<file path="config.mk">
export PLATFORM = ihp-sg13g2
export DESIGN_NAME = mux16_rr_arbiter_flat
export DESIGN_NICKNAME = d
export VERILOG_FILES = /design/src/rtl/mux16_arb_pkg.sv /design/src/rtl/mux16_rr_arbiter_if.sv /design/src/rtl/mux16_rr_arbiter_pick.sv /design/src/rtl/mux16_rr_arbiter.sv /design/src/flat_wrapper.sv
export SDC_FILE = /design/constraint.sdc
export NUM_CORES = 1
export LEC_CHECK = 0
export BUFFER_PORTS_ARGS = -buffer_cell sg13g2_buf_4
export CAP_MARGIN = 20
export CELL_PAD_IN_SITES_DETAIL_PLACEMENT = 1
export CELL_PAD_IN_SITES_GLOBAL_PLACEMENT = 1
export CORE_MARGIN = 20
export CORE_UTILIZATION = 45
export CTS_BUF_LIST = sg13g2_buf_16
export CTS_CLUSTER_SIZE = 4
export DETAILED_ROUTE_END_ITERATION = 8
export GPL_ROUTABILITY_DRIVEN = 0
export PLACE_DENSITY = 0.86
export SYNTH_ARGS = -nofsm -noshare
export SYNTH_HDL_FRONTEND = slang
export SYNTH_SLANG_ARGS = --single-unit
</file>
<file path="constraint.sdc">
create_clock -name clk -period 2.3 [get_ports clk]
set_input_delay 0.345 -clock clk [delete_from_list [all_inputs] [get_ports clk]]
set_output_delay 0.345 -clock clk [all_outputs]
set_load 0.005 [all_outputs]
</file>
<file path="src/rtl/mux16_arb_pkg.sv">
// mux16_arb_pkg: shared widths and FSM state encoding for the 16-way round-robin mux arbiter
package mux16_arb_pkg;
  localparam int NUM_REQ = 16;
  localparam int SEL_W = 4;
  localparam int HOLD_W = 8;
  typedef enum logic [1:0] {ST_IDLE, ST_GRANT, ST_GAP} arb_state_t;
endpackage

</file>
<file path="src/rtl/mux16_rr_arbiter_if.sv">
// mux16_rr_arbiter_if: requester/consumer bus of the arbiter
//   req, data_in : per-channel request level and data bit (driven by master)
//   gnt, sel     : one-hot grant and held 4-bit select (driven by slave)
//   data_o       : registered data_in[sel]
//   busy, tmo_o  : grant active, forced-release pulse
interface mux16_rr_arbiter_if;
  import mux16_arb_pkg::*;
  logic [NUM_REQ-1:0] req;
  logic [NUM_REQ-1:0] data_in;
  logic [NUM_REQ-1:0] gnt;
  logic [SEL_W-1:0] sel;
  logic data_o;
  logic busy;
  logic tmo_o;
  modport master (output req, data_in, input gnt, sel, data_o, busy, tmo_o);
  modport slave (input req, data_in, output gnt, sel, data_o, busy, tmo_o);
endinterface

</file>
<file path="src/rtl/mux16_rr_arbiter_pick.sv">
// rr_pick16: combinational round-robin pick of the first set req bit starting at ptr
//   req : request vector    ptr : highest-priority index
//   idx : chosen index      any : some request is set
module rr_pick16
  import mux16_arb_pkg::*;
(
  input  logic [NUM_REQ-1:0] req,
  input  logic [SEL_W-1:0]   ptr,
  output logic [SEL_W-1:0]   idx,
  output logic               any
);
  logic [NUM_REQ-1:0] rot;
  logic [SEL_W-1:0] k;
  // rotate so ptr lands at bit 0, take the lowest set bit, then undo the rotation
  always_comb begin
    rot = NUM_REQ'({req, req} >> ptr);
    k = '0;
    for (int i = NUM_REQ - 1; i >= 0; i--) k = rot[i] ? SEL_W'(i) : k;
    idx = k + ptr;
    any = |req;
  end
endmodule

</file>
<file path="src/rtl/mux16_rr_arbiter.sv">
// mux16_rr_arbiter: round-robin arbiter owning a 16:1 bit-select mux with registered output
//   clk   : rising-edge clock
//   rst_n : asynchronous active-low reset
//   b     : mux16_rr_arbiter_if.slave (req, data_in in; gnt, sel, data_o, busy, tmo_o out)
//   Optional macro MUX16_ARB_TIMEOUT_EN: forces release after MAX_HOLD grant cycles.
module mux16_rr_arbiter
  import mux16_arb_pkg::*;
#(
  parameter int MAX_HOLD = 8
) (
  input logic clk,
  input logic rst_n,
  mux16_rr_arbiter_if.slave b
);
  if (MAX_HOLD < 1 || MAX_HOLD > (1 << HOLD_W) - 1) begin : g_bad_hold
    $error("MAX_HOLD out of range");
  end
  arb_state_t state, nxt;
  logic [SEL_W-1:0] sel, ptr, idx;
  logic any, data_q, tmo, hold_hit;
  rr_pick16 u_pick (.req(b.req), .ptr(ptr), .idx(idx), .any(any));
`ifdef MUX16_ARB_TIMEOUT_EN
  logic [HOLD_W-1:0] hold_cnt;
  always_ff @(posedge clk or negedge rst_n)
    if (!rst_n) hold_cnt <= '0;
    else hold_cnt <= state == ST_GRANT ? hold_cnt + 1'b1 : '0;
  assign hold_hit = hold_cnt == HOLD_W'(MAX_HOLD - 1);
`else
  assign hold_hit = 1'b0;
`endif
  always_ff @(posedge clk or negedge rst_n)
    if (!rst_n) state <= ST_IDLE;
    else state <= nxt;
  // GAP and the unused code both fall back to IDLE
  always_comb
    nxt = state == ST_IDLE  ? (any ? ST_GRANT : ST_IDLE) :
          state == ST_GRANT ? ((!b.req[sel] || hold_hit) ? ST_GAP : ST_GRANT) :
          ST_IDLE;
  always_ff @(posedge clk or negedge rst_n)
    if (!rst_n) begin
      sel <= '0;
      ptr <= '0;
      data_q <= 1'b0;
      tmo <= 1'b0;
    end else begin
      if (state == ST_IDLE && any) sel <= idx;
      if (state == ST_GRANT) data_q <= b.data_in[sel];
      if (state == ST_GRANT && nxt == ST_GAP) ptr <= sel + 1'b1;
      // a release on the timeout edge counts as normal, so only flag when req is still held
      tmo <= state == ST_GRANT && b.req[sel] && hold_hit;
    end
  always_comb begin
    b.busy = state == ST_GRANT;
    b.gnt = state == ST_GRANT ? NUM_REQ'(1) << sel : '0;
  end
  assign b.sel = sel;
  assign b.data_o = data_q;
  assign b.tmo_o = tmo;
endmodule
</file>
<file path="src/flat_wrapper.sv">
// flat-port wrapper written by rule: the top's interface ports become plain ports
module mux16_rr_arbiter_flat import mux16_arb_pkg::*;
#(
  parameter int MAX_HOLD = 8
)
  (clk, rst_n, b_req, b_data_in, b_gnt, b_sel, b_data_o, b_busy, b_tmo_o);
  mux16_rr_arbiter_if b_i ();
  input logic clk;
  input logic rst_n;
  input wire logic [$bits(b_i.req)-1:0] b_req;
  input wire logic [$bits(b_i.data_in)-1:0] b_data_in;
  output wire logic [$bits(b_i.gnt)-1:0] b_gnt;
  output wire logic [$bits(b_i.sel)-1:0] b_sel;
  output wire logic [$bits(b_i.data_o)-1:0] b_data_o;
  output wire logic [$bits(b_i.busy)-1:0] b_busy;
  output wire logic [$bits(b_i.tmo_o)-1:0] b_tmo_o;
  assign b_i.req = b_req;
  assign b_i.data_in = b_data_in;
  assign b_gnt = b_i.gnt;
  assign b_sel = b_i.sel;
  assign b_data_o = b_i.data_o;
  assign b_busy = b_i.busy;
  assign b_tmo_o = b_i.tmo_o;
  mux16_rr_arbiter #(.MAX_HOLD(MAX_HOLD)) u_core (.clk(clk), .rst_n(rst_n), .b(b_i));
endmodule
</file>
; Yosys cells after proc, flatten, opt, wreduce, memory -nomap -nowiden
; Cells that the tools add are included.
[op_classes]
n_addsub = 2
n_lt_le_gt_ge = 1
n_eq_ne = 2
n_shift = 2
mux = 25
reduce_logical = 4
[ops]
columns = op, count
row1 = 4-bit two-way mux, 16
row2 = 32-bit by 4-bit >> shifter with 16-bit output, 1
row3 = 16-bit two-way mux, 1
row4 = 16-bit OR reduction, 1
row5 = "1-bit by 4-bit left shift with 16-bit output, first input constant", 1
row6 = 1-bit binary-select mux with 4-bit select, 2
row7 = 2-bit two-way mux, 3
row8 = "4-bit by 5-bit less-than comparator with 1-bit output, second input constant", 1
row9 = "4-bit by 1-bit adder with 4-bit output, second input constant", 1
row10 = 4-bit adder, 1
row11 = 1-bit two-way mux, 3
row12 = "2-bit by 1-bit == test with 1-bit output, second input constant", 1
row13 = "2-bit == test, second input constant", 1
row14 = 1-bit logical AND, 2
row15 = 2-bit zero test, 1
[totals]
register_bits = 11
inputBits = 34
output_inout_bits = 23
wordCells = 40

; Depth between registers and ports, before layout
; Gate-level depths: netlist (run 1).
[depth]
word_depth = 18
depth_mapped = 12
mapped_depth_nobuf = 10

; Modules after synthesis
; From an unflattened synthesis (run 1), not the netlist that was laid out.
[unflattened]
cells_unflattened = 231
hier_area_um2 = 4127.6
[by_module_without_submodules]
columns = module, n_inst, cells_per_inst, area_each_um2, seq_area_each_um2
row1 = rr_pick16, 1, 139, 2423.9, 0.0
row2 = mux16_rr_arbiter, 1, 92, 1703.7, 538.9

; Worst setup path after synthesis (run 1)
; Ideal clock, no wire load.
[synth_path]
kind = reg2reg
startpoint = register u_core.ptr[1]
endpoint = register u_core.sel[3] (netlist: u_core.b.sel[3])
setup_time_ps = 132
t_arrival_ps = 1704
t_required_ps = 2168
setup_slack_ps = 464
path_stages_with_launch = 12
path_buffers = 2
period_less_slack_ps = 1836
path_cell_list = dfrbpq_1 buf_16 buf_16 mux4_1 mux4_1 or2_1 nor2b_2 and4_1 xor2_1 or3_1 mux2_1 nand4_1
[synth_via]
elab_chain_len = 18
[synth_rtl]
columns = element, line
row1 = start: declaration, mux16_rr_arbiter.sv:19  ; logic [SEL_W-1:0] sel, ptr, idx;
row2 = start signal: assignment, mux16_rr_arbiter.sv:48  ; if (state == ST_GRANT && nxt == ST_GAP) ptr <= sel + 1'b1;
row3 = 32-bit by 4-bit >> shifter with 16-bit output, mux16_rr_arbiter_pick.sv:16  ; rot = NUM_REQ'({req, req} >> ptr);
row4 = 4-bit two-way mux (16 in series), mux16_rr_arbiter_pick.sv:18  ; for (int i = NUM_REQ - 1; i >= 0; i--) k = rot[i] ? SEL_W'(i) : k;
row5 = 4-bit adder (*), mux16_rr_arbiter_pick.sv:19  ; idx = k + ptr;
row6 = end signal: assignment, mux16_rr_arbiter.sv:46  ; if (state == ST_IDLE && any) sel <= idx;
row7 = end: declaration, mux16_rr_arbiter.sv:19
; Mark *: on every way between the ends. The rest lies on a longest branch, timed or not.
; A chain may end at the register's enable or synchronous reset.

; Worst setup path in the final report (run 1)
; Ends and elaborated chain as after synthesis.

==> flow_metrics.tcl, run 1 <==
set metrics [dict create \
    status "completed" \
    drt_wl_total_mm 10.3 \
    synth_compound_area_share_pct 8.05 \
    nNetsFinal 338 \
    fin_skew_ns 0.00176 \
    p_leak_nw 208 \
    start_util_pct 47.8 \
    area_growth_pct 23.6 \
    hold_viol 0 \
    critPathMaxFanout 8 \
    die_width_um 132 \
    n_tap_cell 0 \
    drv_cap 0 \
    ir_drop_mv 7.09 \
    drv_slew 0 \
    syn_area_per_cell_um2 16.1 \
    worstSetupStartpointType "flop" \
    synthCells 236 \
    io_pins 57 \
    std_cell_rows 23 \
    netlist_area_um2 3810 \
    overflow 0 \
    reg2reg_from "u_core.ptr[1]$_DFFE_PN0P_" \
    drv_fanout 0 \
    cp.required_ns 2.29 \
    synth_xor_area_share_pct 2.29 \
    synth_top_area_share_pct 28.0 \
    layout-drive-gt1-share_pct 24.4 \
    avgViaCountPerCell 7.11 \
    reg2reg_to "u_core.b.sel[3]$_DFFE_PN0P_" \
    port_buffers 55 \
    clk_latency_ns 0.12 \
    die-area_um2 17400 \
    fp.dieH_um 132 \
    dp_hpwl_mm 8.51 \
    drt_first_pass_iters 4 \
    cts_hold_buf 0 \
    yosysSeqAreaShare_pct 14.2 \
    syn_nets 270 \
    grt_pass1_wl_mm 16.1 \
    whs_endpoint "u_core.b.data_o$_DFFE_PN0P_" \
    synth_cell_types 37 \
    routedWlPerCell_um 34.0 \
    fin_crit_sh_pct 94.4 \
    grt_pass1_vias 2288 \
    finalSetupTns_ns 0 \
    crit_arrival_ns 2.16 \
    core_area_um2 7970 \
    grt_util_all_layers_pct 8.05 \
    ant_nets 0 \
    clkTransAtPathRegs_ns 0.02 \
    layout_min_cycle_time_ns 2.17 \
    grt_max_degree 9 \
    min_path_cells 2 \
    crit_path_end_kind "flop" \
    antenna_found_initial 0 \
    hold_ws_ns 0.345 \
    r2r_setup_slack_ns 0.13 \
    drt_iter0_drc 87 \
    cts_buffer_depth 2 \
    fmax_ghz 0.461 \
    n_antenna_cell 0 \
    maxSlewHeadroom_pct 89.5 \
    synth_top_cell_by_area "mux4_1" \
    cts_root_buffer "buf_16" \
    synth_comb_area_leader "multiplexers" \
    crit_start "u_core.ptr[1]$_DFFE_PN0P_" \
    synth-seq-cells 11 \
    yosys_warnings 1 \
    drc_errors 0 \
    yosys-top-cells-area "mux4_1 (28%), dfrbpq_1 (14%), mux2_1 (11%)" \
    hp-class "reg2reg" \
    htreeDepth 1 \
    synth-simple-area-share_pct 26.5 \
    min_from "u_core.b.data_o$_DFFE_PN0P_" \
    synthMuxAreaShare_pct 40.5 \
    cts_tree "built" \
    numCtsBuffers 3 \
    reg2regPathDepth 12 \
    setup_viol 0 \
    tightestPinTransition_ns 0.264 \
    num_vias 2153 \
    crit_type "reg2reg" \
    clock-sinks 11 \
    powerDensity_nw_per_um2 649 \
]
[through the flow]
step           power (mW)  std cells  instance area, um2  utilization (%)  worst slack (ns)
3_3_place_gp         2.67        298                4550             57.0             0.165
3_5_place_dp         2.74        298                4550             57.0            0.0422
5_1_grt              3.23        303                4700             59.0          -0.00393
6_report             3.05        303                4700             59.0             0.129
2_1_floorplan        2.29        236                3810                -             0.464
4_1_cts              3.03        302                4690             58.8            0.0159
[logic make-up after synthesis]
family,Yosys count
and+or+nand+nor,110
buffers and inverters,25
AOI/OAI and AO/OA,29
xor gates and xnor gates,6
muxes,54
DFF,11
other,1
[cell type report]
class,instances,area (um2)
Clock buffer,3,136
Tie cell,1,7.26
Inverter,7,38.1
Clock inverter,1,5.44
Fill cell,543,3270
Timing Repair Buffer,81,1030
Multi-Input combinational cell,199,2950
Sequential cell,11,543
[routing by layer]
| layer | vias to the layer above | global-route usage, % | wire [um] |
|---|---|---|---|
| Metal5 | - | 0 | 0 |
| Metal2 | 1049 | 21.4 | 5760 |
| Metal3 | 36 | 12.0 | 4430 |
| Metal1 | 1068 | - | - |
| Metal4 | 0 | 0 | 126 |
[synth_stat cells, drive strengths merged]
master,count
a21oi,9
nand3,6
buf,18
nand4,4
and4,2
xnor2,4
nor2,28
or3,7
nand2b,6
nor2b,4
inv,7
mux4,28
or2,4
a221oi,3
nand3b,4
and2,8
a21o,4
mux2,26
o21ai,9
xor2,2
nand2,15
nor4,5
a22oi,4
tielo,1
dfrbpq,11
nor3,17
[worst max path at each step]
stage / to / cells past startpoint
6_report: u_core.b.sel[3]$_DFFE_PN0P_ / 12
5_1_grt: u_core.b.sel[2]$_DFFE_PN0P_ / 12
4_1_cts: u_core.b.sel[3]$_DFFE_PN0P_ / 12
3_5_place_dp: u_core.b.sel[3]$_DFFE_PN0P_ / 12
3_3_place_gp: u_core.b.sel[3]$_DFFE_PN0P_ / 11
2_1_floorplan: u_core.b.sel[3]$_DFFE_PN0P_ / 11
[timing repair]
item / 4_1_cts / 5_1_grt
setup endpoints to repair: 0 / 2
setup buffers: 0 / 1
resized for setup: 0 / 3
[worst max-delay path, cell delays in order (launching register included)]
cell,delay (ns)
dfrbpq_2,0.24
buf_8,0.13
buf_1,0.14
mux4_1,0.27
mux2_1,0.17
or3_1,0.18
a221oi_1,0.16
nor3_1,0.06
o21ai_1,0.15
and4_2,0.24
nand3b_1,0.10
mux2_1,0.11
nand4_1,0.09
[report_power, final]
group / switching [mW] / internal [mW] / total, mW
Combinational: 1.08 / 1.22 / 2.30
Sequential: 0.0954 / 0.404 / 0.499
Clock: 0.0684 / 0.191 / 0.260
[sequential cells by signal (all words and copies together), names as in the netlist]
signal / cells
u_core.b.data_o: 1
u_core.b.sel: 4
u_core.ptr: 4
u_core.state: 2
[cell usage in the layout (no fill, tap or decap), types with 4 or more instances in the layout]
cell / netlist / layout
nand4_1: 4 / 4
nand2b_1: 6 / 6
nand2_1: 14 / 14
mux4_1: 28 / 28
or3_1: 7 / 7
nor4_1: 4 / 4
buf_1: 8 / 21
dfrbpq_1: 11 / 9
a21oi_1: 8 / 7
nor2_1: 28 / 28
buf_4: 5 / 55
nand3_1: 6 / 6
a22oi_1: 4 / 4
nor3_1: 17 / 17
xnor2_1: 4 / 4
o21ai_1: 9 / 9
inv_1: 7 / 8
mux2_1: 24 / 24
and2_1: 8 / 8
nand3b_1: 4 / 4
a21o_1: 4 / 4
Power figures use the tool's default switching activity.
==> run 2: changes to the inputs <==
--- a/config.mk
+++ b/config.mk
@@ -9,13 +9,12 @@
 export CAP_MARGIN = 20
 export CELL_PAD_IN_SITES_DETAIL_PLACEMENT = 1
 export CELL_PAD_IN_SITES_GLOBAL_PLACEMENT = 1
-export CORE_MARGIN = 20
-export CORE_UTILIZATION = 45
-export CTS_BUF_LIST = sg13g2_buf_16
+export CORE_UTILIZATION = 46
+export CTS_BUF_LIST = sg13g2_buf_8
 export CTS_CLUSTER_SIZE = 4
 export DETAILED_ROUTE_END_ITERATION = 8
 export GPL_ROUTABILITY_DRIVEN = 0
-export PLACE_DENSITY = 0.86
+export PLACE_DENSITY = 0.88
 export SYNTH_ARGS = -nofsm -noshare
 export SYNTH_HDL_FRONTEND = slang
 export SYNTH_SLANG_ARGS = --single-unit
==> run 2 against run 1 <==
  * Register-to-register slack better by 0.03 ns
  * Clock skew up 0.0028 ns
  * Non-clock buffer count unchanged
  * First-iteration DRC count up 94%
  * Critical path type unchanged
  * Critical endpoint unchanged
  * Sequential share of layout area up 0.11 points
  * Design area down 1.6%
==> flow_metrics.tcl, run 2 (synthesis gave the netlist of run 1 again) <==
set metrics [dict create \
    cts_hold_buf 0 \
    cts_buffer_depth 2 \
    place_ws_ns 0.118 \
    numCtsBuffers 3 \
    setup_viol 0 \
    area_growth_pct 21.6 \
    p_leak_nw 201 \
    nNetsFinal 338 \
    fmax_ghz 0.467 \
    cts_tree "built" \
    drv_fanout 0 \
    cp.required_ns 2.29 \
    drv_cap 0 \
    min_from "u_core.b.data_o$_DFFE_PN0P_" \
    powerDensity_nw_per_um2 629 \
    clk_latency_ns 0.13 \
    start_util_pct 48.5 \
    crit_family "multiplexers" \
    hold_viol 0 \
    layout_min_cycle_time_ns 2.14 \
    n_tap_cell 0 \
    grt_pass1_wl_mm 16.0 \
    crit_path_end_kind "flop" \
    grt_pass1_vias 2251 \
    status "completed" \
    n_antenna_cell 0 \
    top_regs "u_core.b.sel (4), u_core.ptr (4), u_core.state (2)" \
    worst_slack_ns 0.158 \
    tightestPinTransition_ns 0.291 \
    clkTransAtPathRegs_ns 0.03 \
    grt_max_degree 9 \
    layout_common_cells "buf_4 (57), nor2_1 (28), mux4_1 (28)" \
    crit_type "reg2reg" \
    avgViaCountPerCell 7.13 \
    placed_cells 296 \
    fin_crit_sh_pct 93.1 \
    grt_util_all_layers_pct 8.89 \
    reg2reg_from "u_core.ptr[1]$_DFFE_PN0P_" \
    cp_num_buf_inv 2 \
    overflow 0 \
    drt_wl_total_mm 10.1 \
    stdcell_count 303 \
    totalPowerFinal_mw 2.91 \
    worstSetupStartpointType "flop" \
    crit_arrival_ns 2.13 \
    clock-sinks 11 \
    antenna_found_initial 0 \
    core_area_um2 7850 \
    io_pins 57 \
    mostFrequentLayoutCell "buf_4" \
    port_buffers 55 \
    hold_ws_ns 0.334 \
    slowest_delay_ns 0.30 \
    dp_hpwl_mm 8.50 \
    hp-class "reg2reg" \
    crit_slowest_cell "mux4_1" \
    cts_root_buffer "buf_8" \
    fp.dieH_um 126 \
    fin_skew_ns 0.00456 \
    path_cells "buf_2, mux4_1, mux2_1, mux2_1, nor2_1, nor2b_2, and4_1, xor2_1, buf_1, nor2_1, a21oi_1, nand4_1" \
    drt_iter0_drc 169 \
    finalSetupTns_ns 0 \
    ant_nets 0 \
    crit_start "u_core.ptr[1]$_DFFE_PN0P_" \
    drc_errors 0 \
    die_width_um 126 \
    die-area_um2 15900 \
    routedWlPerCell_um 33.4 \
    htreeDepth 1 \
    num_vias 2161 \
    maxSlewHeadroom_pct 88.4 \
    ir_drop_mv 8.47 \
    critPathMaxFanout 5 \
    std_cell_rows 23 \
    drt_first_pass_iters 4 \
    drv_slew 0 \
    layout-drive-gt1-share_pct 23.8 \
]
run 2: worst min-delay path: stages (launching register included):
cell	delay, ns
dfrbpq_1	0.18
nand2_1	0.04
nand3_1	0.07
run 2: layout make-up:
| cell class | instances | area (um2) |
|---|---|---|
| Clock buffer | 3 | 70.8 |
| Clock inverter | 1 | 5.44 |
| Fill cell | 541 | 3220 |
| Inverter | 7 | 38.1 |
| Multi-Input combinational cell | 199 | 2940 |
| Sequential cell | 11 | 539 |
| Tie cell | 1 | 7.26 |
| Timing Repair Buffer | 81 | 1020 |
run 2: routing by layer:
| metal | global-route usage (%) | part of all wire [%] | up-vias | wire (um) |
|---|---|---|---|---|
| Metal1 | - | - | 1062 | - |
| Metal2 | 23.9 | 53 | 1038 | 5410 |
| Metal3 | 12.8 | 43 | 61 | 4340 |
| Metal4 | 0.210 | 3.8 | 0 | 381 |
| Metal5 | 0 | 0 | - | 0 |
run 2: stage by stage:
stage | utilization (%) | instance area, um2
floorplan | - | 3810
global placement | 57.6 | 4520
detailed placement | 57.6 | 4520
CTS | 58.6 | 4590
global route | 59.0 | 4630
finish | 59.0 | 4630
run 2: path summary, 6_finish.rpt:
path	cells past startpoint	slack, ns	end
max	12	0.16	u_core.b.sel[3]$_DFFE_PN0P_
min	2	0.33	u_core.b.data_o$_DFFE_PN0P_
max reg2reg	12	0.16	u_core.b.sel[3]$_DFFE_PN0P_
min reg2reg	2	0.33	u_core.b.data_o$_DFFE_PN0P_
max in group asynchronous	2	1.57	u_core.state[1]$_DFF_PN0_
min in group asynchronous	1	0.41	u_core.b.sel[1]$_DFFE_PN0P_
run 2: report_power, final:
part	total (mW)	internal [mW]	switching (mW)
Clock	0.152	0.0976	0.0545
Sequential	0.495	0.400	0.0950
Combinational	2.26	1.22	1.04
run 2: what timing repair did:
| action | 4_1_cts | 5_1_grt |
|---|---|---|
| setup endpoints to repair | 0 | 2 |
| setup buffers | 0 | 3 |
| resized for setup | 0 | 2 |
